[config.mk]
export PLATFORM = asap7
export DESIGN_NAME = sd_cmd_engine_flat
export DESIGN_NICKNAME = d
export VERILOG_FILES = /design/src/rtl/sd_host_pkg.sv /design/src/rtl/sd_cmd_engine_if.sv /design/src/rtl/sd_crc7.sv /design/src/rtl/sd_cmd_engine.sv /design/src/flat_wrapper.sv
export SDC_FILE = /design/constraint.sdc
export NUM_CORES = 1
export LEC_CHECK = 0
export ABC_AREA = 0
export BUFFER_PORTS_ARGS = -buffer_cell BUFx4_ASAP7_75t_R
export CAP_MARGIN = 20
export CORE_ASPECT_RATIO = 1.25
export CORE_MARGIN = 2
export CORE_UTILIZATION = 38
export CORNER = BC
export CTS_BUF_LIST = BUFx8_ASAP7_75t_R
export DETAILED_ROUTE_END_ITERATION = 8
export PLACE_DENSITY = 0.62
export SLEW_MARGIN = 10
export SYNTH_ARGS = -nofsm -noshare
export SYNTH_HDL_FRONTEND = slang
export SYNTH_SLANG_ARGS = --single-unit
[constraint.sdc]
# times in ps, capacitances in fF
create_clock -name clock -period 270 [get_ports clock]
set_input_delay 13.5 -clock clock [delete_from_list [all_inputs] [get_ports clock]]
set_output_delay 13.5 -clock clock [all_outputs]
set_load 1 [all_outputs]
[src/rtl/sd_host_pkg.sv]
// Shared types and constants for the SD host CMD-line engine.
package sd_host_pkg;

  localparam logic [1:0] RESP_NONE = 2'b00;
  localparam logic [1:0] RESP_136  = 2'b01;
  localparam logic [1:0] RESP_48   = 2'b10;
  localparam logic [1:0] RESP_48B  = 2'b11;

  typedef enum logic [2:0] {
    StIdle,
    StSend,
    StWaitStart,
    StRecv,
    StDone
  } cmd_state_e;

  // err_status bit positions, matching the 032h register layout
  localparam int unsigned ErrTimeout = 0;
  localparam int unsigned ErrCrc     = 1;
  localparam int unsigned ErrEndBit  = 2;
  localparam int unsigned ErrIndex   = 3;

  localparam logic [6:0] CRC7_POLY = 7'h09;

  function automatic logic [6:0] crc7_step(logic [6:0] crc, logic bit_in);
    logic fb;
    fb = bit_in ^ crc[6];
    return {crc[5:0], 1'b0} ^ (fb ? CRC7_POLY : 7'h00);
  endfunction

endpackage

[src/rtl/sd_cmd_engine_if.sv]
// Register-block and CMD-pin signals of the SD command engine.
interface sd_cmd_engine_if;

  logic         new_command;
  logic [31:0]  cmd_argument;
  logic [5:0]   cmd_index;
  logic [1:0]   resp_type;
  logic         index_check_en;
  logic         crc_check_en;
  logic         timeout_enable;
  logic         cmd_pin_in;
  logic         cmd_pin_out;
  logic         cmd_oe;
  logic         sd_clk;
  logic         busy;
  logic [127:0] response;
  logic         resp_valid;
  logic         resp_ack;
  logic         cmd_complete;
  logic         cmd_complete_ack;
  logic [3:0]   err_status;

  modport slave (
    input  new_command, cmd_argument, cmd_index, resp_type, index_check_en, crc_check_en,
           timeout_enable, cmd_pin_in, resp_ack, cmd_complete_ack,
    output cmd_pin_out, cmd_oe, sd_clk, busy, response, resp_valid, cmd_complete, err_status
  );

  modport master (
    output new_command, cmd_argument, cmd_index, resp_type, index_check_en, crc_check_en,
           timeout_enable, cmd_pin_in, resp_ack, cmd_complete_ack,
    input  cmd_pin_out, cmd_oe, sd_clk, busy, response, resp_valid, cmd_complete, err_status
  );

endinterface

[src/rtl/sd_crc7.sv]
// Serial CRC7 (x^7 + x^3 + 1), one data bit per enabled clock.
module sd_crc7
  import sd_host_pkg::*;
(
  input  logic       clk_i,
  input  logic       rst_i,
  input  logic       clr_i,
  input  logic       en_i,
  input  logic       bit_i,
  output logic [6:0] crc_o
);

  logic [6:0] crc_q;

  always_ff @(posedge clk_i) begin
    if (rst_i || clr_i) begin
      crc_q <= 7'h00;
    end else if (en_i) begin
      crc_q <= crc7_step(crc_q, bit_i);
    end
  end

  assign crc_o = crc_q;

endmodule

[src/rtl/sd_cmd_engine.sv]
// SD CMD-line engine: sends a 48-bit command frame and optionally receives and
// checks a 48/136-bit response, with the SD bus clock derived from clock.
module sd_cmd_engine
  import sd_host_pkg::*;
#(
  parameter int unsigned CLK_DIV      = 4,
  parameter int unsigned TIMEOUT_BITS = 64,
  parameter int unsigned TO_W         = 8
) (
  input  logic             clock,
  input  logic             reset,
  sd_cmd_engine_if.slave   bus
);

  localparam int unsigned HALF  = CLK_DIV / 2;
  localparam int unsigned DIV_W = $clog2(CLK_DIV);

  logic [DIV_W-1:0] div_cnt_q;
  logic             drive_stb, samp_stb;

  always_ff @(posedge clock) begin
    if (reset || (div_cnt_q == DIV_W'(CLK_DIV - 1))) begin
      div_cnt_q <= '0;
    end else begin
      div_cnt_q <= div_cnt_q + 1'b1;
    end
  end

  assign drive_stb = (div_cnt_q == '0);
  assign samp_stb  = (div_cnt_q == DIV_W'(HALF));

  cmd_state_e   state_q, state_d;
  logic [39:0]  tx_sh_q, tx_sh_d;
  logic [5:0]   tx_cnt_q, tx_cnt_d;
  logic [126:0] rx_q, rx_d;
  logic [7:0]   rx_cnt_q, rx_cnt_d;
  logic [TO_W-1:0] to_cnt_q, to_cnt_d;
  logic [5:0]   cmd_index_q, cmd_index_d;
  logic [1:0]   resp_type_q, resp_type_d;
  logic         pin_q, pin_d;
  logic         oe_q, oe_d;
  logic         busy_q, busy_d;
  logic [127:0] response_q, response_d;
  logic         resp_valid_q, resp_valid_d;
  logic         complete_q, complete_d;
  logic [3:0]   err_q, err_d;

  logic         tx_crc_en, rx_crc_en, crc_clr;
  logic [6:0]   tx_crc, rx_crc;
  logic         is48;
  logic [7:0]   rx_last, crc_lo, crc_hi;
  logic [TO_W:0] to_inc;

  sd_crc7 u_tx_crc (
    .clk_i (clock),
    .rst_i (reset),
    .clr_i (crc_clr),
    .en_i  (tx_crc_en),
    .bit_i (tx_sh_q[39]),
    .crc_o (tx_crc)
  );

  sd_crc7 u_rx_crc (
    .clk_i (clock),
    .rst_i (reset),
    .clr_i (crc_clr),
    .en_i  (rx_crc_en),
    .bit_i (bus.cmd_pin_in),
    .crc_o (rx_crc)
  );

  assign is48    = (resp_type_q != RESP_136);
  assign rx_last = is48 ? 8'd47 : 8'd135;
  // CRC window counted in received-bit order, start bit being 0
  assign crc_lo  = is48 ? 8'd0  : 8'd8;
  assign crc_hi  = is48 ? 8'd39 : 8'd127;
  assign to_inc  = {1'b0, to_cnt_q} + 1'b1;

  always_comb begin
    state_d      = state_q;
    tx_sh_d      = tx_sh_q;
    tx_cnt_d     = tx_cnt_q;
    rx_d         = rx_q;
    rx_cnt_d     = rx_cnt_q;
    to_cnt_d     = to_cnt_q;
    cmd_index_d  = cmd_index_q;
    resp_type_d  = resp_type_q;
    pin_d        = pin_q;
    oe_d         = oe_q;
    busy_d       = busy_q;
    response_d   = response_q;
    resp_valid_d = resp_valid_q;
    complete_d   = complete_q;
    err_d        = err_q;
    tx_crc_en    = 1'b0;
    rx_crc_en    = 1'b0;
    crc_clr      = 1'b0;

    // Acks are applied first so that a set later in this process wins.
    if (bus.cmd_complete_ack) complete_d   = 1'b0;
    if (bus.resp_ack)         resp_valid_d = 1'b0;

    unique case (state_q)
      StIdle: begin
        if (bus.new_command) begin
          tx_sh_d      = {1'b0, 1'b1, bus.cmd_index, bus.cmd_argument};
          tx_cnt_d     = '0;
          cmd_index_d  = bus.cmd_index;
          resp_type_d  = bus.resp_type;
          complete_d   = 1'b0;
          resp_valid_d = 1'b0;
          err_d        = '0;
          response_d   = '0;
          busy_d       = 1'b1;
          crc_clr      = 1'b1;
          state_d      = StSend;
        end
      end

      StSend: begin
        if (drive_stb) begin
          if (tx_cnt_q < 6'd48) begin
            oe_d     = 1'b1;
            tx_cnt_d = tx_cnt_q + 1'b1;
            if (tx_cnt_q < 6'd40) begin
              pin_d     = tx_sh_q[39];
              tx_sh_d   = {tx_sh_q[38:0], 1'b0};
              tx_crc_en = 1'b1;
            end else if (tx_cnt_q < 6'd47) begin
              // 40 is a multiple of 8, so the low bits step the CRC from MSB down
              pin_d = tx_crc[3'd6 - tx_cnt_q[2:0]];
            end else begin
              pin_d = 1'b1;
            end
          end else begin
            oe_d  = 1'b0;
            pin_d = 1'b1;
            if (resp_type_q == RESP_NONE) begin
              complete_d = 1'b1;
              state_d    = StDone;
            end else begin
              to_cnt_d = '0;
              state_d  = StWaitStart;
            end
          end
        end
      end

      StWaitStart: begin
        if (samp_stb) begin
          if (!bus.cmd_pin_in) begin
            rx_d      = '0;
            rx_cnt_d  = 8'd1;
            rx_crc_en = is48;
            state_d   = StRecv;
          end else begin
            to_cnt_d = to_inc[TO_W] ? to_cnt_q : to_inc[TO_W-1:0];
            if (bus.timeout_enable && (to_inc >= (TO_W + 1)'(TIMEOUT_BITS))) begin
              err_d[ErrTimeout] = 1'b1;
              complete_d        = 1'b1;
              state_d           = StDone;
            end
          end
        end
      end

      StRecv: begin
        if (samp_stb) begin
          rx_d      = {rx_q[125:0], bus.cmd_pin_in};
          rx_cnt_d  = rx_cnt_q + 1'b1;
          rx_crc_en = (rx_cnt_q >= crc_lo) && (rx_cnt_q <= crc_hi);
          if (rx_cnt_q == rx_last) begin
            // rx_q[k] holds response bit k+1; the end bit is still on the pin
            err_d[ErrCrc]    = bus.crc_check_en && (rx_q[6:0] != rx_crc);
            err_d[ErrEndBit] = !bus.cmd_pin_in;
            err_d[ErrIndex]  = is48 && bus.index_check_en && (rx_q[44:39] != cmd_index_q);
            response_d       = is48 ? {96'h0, rx_q[38:7]} : {8'h00, rx_q[126:7]};
            resp_valid_d     = 1'b1;
            complete_d       = 1'b1;
            state_d          = StDone;
          end
        end
      end

      StDone: begin
        busy_d  = 1'b0;
        state_d = StIdle;
      end

      default: state_d = StIdle;
    endcase
  end

  always_ff @(posedge clock) begin
    if (reset) begin
      state_q      <= StIdle;
      tx_sh_q      <= '0;
      tx_cnt_q     <= '0;
      rx_q         <= '0;
      rx_cnt_q     <= '0;
      to_cnt_q     <= '0;
      cmd_index_q  <= '0;
      resp_type_q  <= RESP_NONE;
      pin_q        <= 1'b1;
      oe_q         <= 1'b0;
      busy_q       <= 1'b0;
      response_q   <= '0;
      resp_valid_q <= 1'b0;
      complete_q   <= 1'b0;
      err_q        <= '0;
    end else begin
      state_q      <= state_d;
      tx_sh_q      <= tx_sh_d;
      tx_cnt_q     <= tx_cnt_d;
      rx_q         <= rx_d;
      rx_cnt_q     <= rx_cnt_d;
      to_cnt_q     <= to_cnt_d;
      cmd_index_q  <= cmd_index_d;
      resp_type_q  <= resp_type_d;
      pin_q        <= pin_d;
      oe_q         <= oe_d;
      busy_q       <= busy_d;
      response_q   <= response_d;
      resp_valid_q <= resp_valid_d;
      complete_q   <= complete_d;
      err_q        <= err_d;
    end
  end

  assign bus.sd_clk       = (div_cnt_q >= DIV_W'(HALF));
  assign bus.cmd_pin_out  = pin_q;
  assign bus.cmd_oe       = oe_q;
  assign bus.busy         = busy_q;
  assign bus.response     = response_q;
  assign bus.resp_valid   = resp_valid_q;
  assign bus.cmd_complete = complete_q;
  assign bus.err_status   = err_q;

endmodule

[src/flat_wrapper.sv]
// flat-port wrapper written by rule: the top's interface ports become plain ports
module sd_cmd_engine_flat import sd_host_pkg::*;
#(
  parameter int unsigned CLK_DIV      = 4,
  parameter int unsigned TIMEOUT_BITS = 64,
  parameter int unsigned TO_W         = 8
)
  (clock, reset, bus_new_command, bus_cmd_argument, bus_cmd_index, bus_resp_type, bus_index_check_en, bus_crc_check_en, bus_timeout_enable, bus_cmd_pin_in, bus_resp_ack, bus_cmd_complete_ack, bus_cmd_pin_out, bus_cmd_oe, bus_sd_clk, bus_busy, bus_response, bus_resp_valid, bus_cmd_complete, bus_err_status);
  sd_cmd_engine_if bus_i ();
  input  logic clock;
  input  logic reset;
  input wire logic [$bits(bus_i.new_command)-1:0] bus_new_command;
  input wire logic [$bits(bus_i.cmd_argument)-1:0] bus_cmd_argument;
  input wire logic [$bits(bus_i.cmd_index)-1:0] bus_cmd_index;
  input wire logic [$bits(bus_i.resp_type)-1:0] bus_resp_type;
  input wire logic [$bits(bus_i.index_check_en)-1:0] bus_index_check_en;
  input wire logic [$bits(bus_i.crc_check_en)-1:0] bus_crc_check_en;
  input wire logic [$bits(bus_i.timeout_enable)-1:0] bus_timeout_enable;
  input wire logic [$bits(bus_i.cmd_pin_in)-1:0] bus_cmd_pin_in;
  input wire logic [$bits(bus_i.resp_ack)-1:0] bus_resp_ack;
  input wire logic [$bits(bus_i.cmd_complete_ack)-1:0] bus_cmd_complete_ack;
  output wire logic [$bits(bus_i.cmd_pin_out)-1:0] bus_cmd_pin_out;
  output wire logic [$bits(bus_i.cmd_oe)-1:0] bus_cmd_oe;
  output wire logic [$bits(bus_i.sd_clk)-1:0] bus_sd_clk;
  output wire logic [$bits(bus_i.busy)-1:0] bus_busy;
  output wire logic [$bits(bus_i.response)-1:0] bus_response;
  output wire logic [$bits(bus_i.resp_valid)-1:0] bus_resp_valid;
  output wire logic [$bits(bus_i.cmd_complete)-1:0] bus_cmd_complete;
  output wire logic [$bits(bus_i.err_status)-1:0] bus_err_status;
  assign bus_i.new_command = bus_new_command;
  assign bus_i.cmd_argument = bus_cmd_argument;
  assign bus_i.cmd_index = bus_cmd_index;
  assign bus_i.resp_type = bus_resp_type;
  assign bus_i.index_check_en = bus_index_check_en;
  assign bus_i.crc_check_en = bus_crc_check_en;
  assign bus_i.timeout_enable = bus_timeout_enable;
  assign bus_i.cmd_pin_in = bus_cmd_pin_in;
  assign bus_i.resp_ack = bus_resp_ack;
  assign bus_i.cmd_complete_ack = bus_cmd_complete_ack;
  assign bus_cmd_pin_out = bus_i.cmd_pin_out;
  assign bus_cmd_oe = bus_i.cmd_oe;
  assign bus_sd_clk = bus_i.sd_clk;
  assign bus_busy = bus_i.busy;
  assign bus_response = bus_i.response;
  assign bus_resp_valid = bus_i.resp_valid;
  assign bus_cmd_complete = bus_i.cmd_complete;
  assign bus_err_status = bus_i.err_status;
  sd_cmd_engine #(.CLK_DIV(CLK_DIV), .TIMEOUT_BITS(TIMEOUT_BITS), .TO_W(TO_W)) u_core (.clock(clock), .reset(reset), .bus(bus_i));
endmodule
==> flow_summary.yaml <==
status:
  status: "complete, but fails checks"
  violations: "negative setup slack"
timing:
  skew_ps: 3.34
  layout_setup_ws_ps: -0.0244
  fin_crit_ps: 270
  fmax_mhz: 3700
  period_share_pct: 100
  holdWs_ps: 5.82
  hold_violations: 0
  relSlewSlack_pct: 17.1
  worst_pin_slew_ps: 265
  setup_viol: 1
  slew_viol_final: 0
detailed_routing:
  routedLengthm2_um: 1880
  first_pass_iters: 4
  drcViolationCount: 0
  wl_um: 4750
  vias: 15600
  drt-wirelength-per-cell_um: 2.14
  vias_per_cell: 7.02
  wl_m3_um: 2340
  ant_nets: 0
  drt-initial-drc-count: 404
  routed-wl-m4_um: 385
logic_synthesis:
  async_flop_share_pct: 0
  synth-main-ff-cell: "DFFHQNx1"
  synth_seq_cells: 345
  syn_area_um2: 232
  yosysWarnings: 1
  synth_cell_types: 36
  ys_seq_area_share_pct: 43.4
  synth_area_leader_cell: "DFFHQNx1"
  synthTopCellsByArea: "DFFHQNx1 43%, OR3x1 8.8%, OA21x2 7.6%"
  synth_area_per_cell_um2: 0.131
  synth_top_area_share_pct: 43.4
  synthCells: 1775
run:
  maxCapViolations: 0
critical_path:
  setup.worst_path.class: "reg2reg"
  slowest_delay_ps: 42
  cp_cell_sequence: "OR3x1, OR4x1, AO211x2, AND2x4, BUFx6f, OR3x1, AOI21x1"
  arrival_ps: 320
  crit_buf_inv: 1
  crit_top_cell: "OR3x1"
  critPathMaxFanout: 42
  cp-end-kind: "flop"
  start_kind: "flop"
  cp_data_required_time_ps: 320
  critPathTopFamily: "simple AND/OR/NAND/NOR gates"
  crit_slowest_cell: "DFFHQNx1"
  regToRegSetupSlack_ps: -0.02
power_and_ir_drop:
  p_sw_share_pct: 29.2
  intPower_w: 0.00341
  power_leakage_nw: 174
  power_frac_comb_pct: 21.3
  clock_power_share_pct: 31.5
  p_seq_share_pct: 47.2
  peakVddDrop_mv: 6.57
  powerDensity_nw_per_um2: 18100
  p_total_w: 0.00482
  p_sw_w: 0.00141
finish:
  final_common_cell: "DFFHQNx1"
  diodes: 0
  fin_nets: 2043
  drive_gt1_share_pct: 33.9
  final_cell_mix: "345 x DFFHQNx1, 232 x OR3x1, 177 x BUFx4"
  synthToLayoutAreaGrowth_pct: 14.7
floorplan:
  initial_core_util_pct: 38.7
  die_area_um2: 824
  die_h_um: 31.6
  placementRows: 101
  die_w_um: 26.1
  io_pins: 187
  core_um2: 599
global_route:
  grt_pass1_wl_um: 7490
  grt_pass1_vias: 14500
  grt_overflow: 0
  grt_usage_pct: 6.76
  grt_max_degree: 94
clock_tree:
  numCtsBuffers: 41
  clkSinkCount: 345
  cts_buffer_depth: 3
  cts_htree_levels: 2
  cts_tree: "built"
  clk_pin_slew_worst_paths_ps: 11
  cts_root_buf: "BUFx8"
  worstSkewPairLatency_ps: 65
placement:
  io_buffers: 178
  dp_hpwl_um: 3080
  gp_congestion: 0.567
hold_path:
  holdCritPathClass: "in2reg"
==> final timing paths <==
check | start | endpoint | cells after the start
worst max register to register | u_core.rx_cnt_q[1] | u_core.bus.response[108] | 7
worst min register to register | u_core.bus.err_status[0] | u_core.bus.err_status[0] | 1
worst max-delay path | u_core.rx_cnt_q[1] | u_core.bus.response[108] | 7
worst min-delay path | bus_resp_type[1] | u_core.resp_type_q[1] | 4
==> worst reg2reg max path, stage by stage, from the launching register on <==
cell and delay (ps):
DFFHQNx1 42, OR3x1 29, OR4x1 36, AO211x2 30, AND2x4 27, BUFx6f 24
OR3x1 59, AOI21x1 9
==> layer usage <==
| metal | global-route usage [%] | up-vias | part of all wire (%) |
|---|---|---|---|
| M7 | 0 | - | 0 |
| M6 | 0 | 0 | 0 |
| M5 | 1.44 | 0 | 2.8 |
| M4 | 2.29 | 141 | 8.1 |
| M3 | 13.9 | 657 | 49 |
| M2 | 15.2 | 8453 | 40 |
| M1 | - | 6355 | - |
==> power groups by stage <==
| stage | sequential (W) | clock [W] | combinational (W) |
|---|---|---|---|
| 6_report | 0.00228 | 0.00152 | 0.00103 |
| 5_1_grt | 0.00228 | 0.00160 | 0.00108 |
| 2_1_floorplan | 0.00231 | 0 | 0.000936 |
| 4_1_cts | 0.00228 | 0.00154 | 0.00103 |
| 3_5_place_dp | 0.00234 | 0 | 0.000981 |
| 3_3_place_gp | 0.00234 | 0 | 0.000977 |
==> flip-flops by register name, indices dropped and copies added (netlist names) <==
register and cells:
u_core.bus.cmd_complete 1, u_core.resp_type_q 2, u_core.tx_cnt_q 6, u_core.div_cnt_q 2, u_core.bus.cmd_oe 1, u_core.bus.resp_valid 1
u_core.bus.err_status 4, u_core.rx_cnt_q 8, u_core.rx_q 127, u_core.u_tx_crc.crc_o 7, u_core.cmd_index_q 6, u_core.bus.response 120
u_core.to_cnt_q 8, u_core.bus.cmd_pin_out 1, u_core.bus.busy 1, u_core.state_q 3, u_core.u_rx_crc.crc_o 7, u_core.tx_sh_q 40
==> metrics by stage <==
stage          cells  worst slack (ps)  utilization [%]  instance area, µm²  setup TNS (ps)
4_1_cts         2221              9.61             44.3                 266               0
5_1_grt         2222            -0.444             44.3                 266           -1.09
3_3_place_gp    2047              18.1             41.5                 249               0
2_1_floorplan   1782              36.8                -                 232               0
6_report        2222           -0.0244             44.3                 266         -0.0244
3_5_place_dp    2047              14.5             41.5                 249               0
==> what timing repair did <==
item                                    CTS  global route
hold buffers                            105             0
setup buffers                             0             1
resized for setup                         0             0
endpoints found under the setup margin    0            19
hold endpoints to repair                 66             0
==> logic make-up (layout without fill, tap and decap cells) <==
group,after synthesis,count (layout),share of synthesized area (%)
xor gates and xnor gates,21,21,1.45
buffers and inverters,317,555,8.39
and+or+nand+nor,675,675,25.8
AOI/OAI and AO/OA,416,416,20.9
DFF,345,345,43.4
other,1,8,0.0189
==> area by class of cell <==
type	instances	area, µm²
Multi-Input combinational cell	1112	112
Clock inverter	21	1.05
Clock buffer	48	8.40
Fill cell	2952	334
Tie cell	8	0.350
Timing Repair Buffer	325	30.7
Inverter	161	7.06
Sequential cell	345	101
Tap cell	202	5.89
==> Yosys cell counts, types with 9 or more instances <==
master,instances
AND3x1,56
OAI21x1,9
AOI211x1,40
AOI21x1,93
NOR2x1,167
BUFx3,19
NAND2x1,159
DFFHQNx1,345
OA211x2,68
OA21x2,172
BUFx6f,10
BUFx2,127
OR2x2,13
XOR2x2,15
AND2x2,19
OR3x1,234
OR4x1,13
AO21x1,17
INVx1,160
Note: power is estimated with default switching activity, not from simulation.
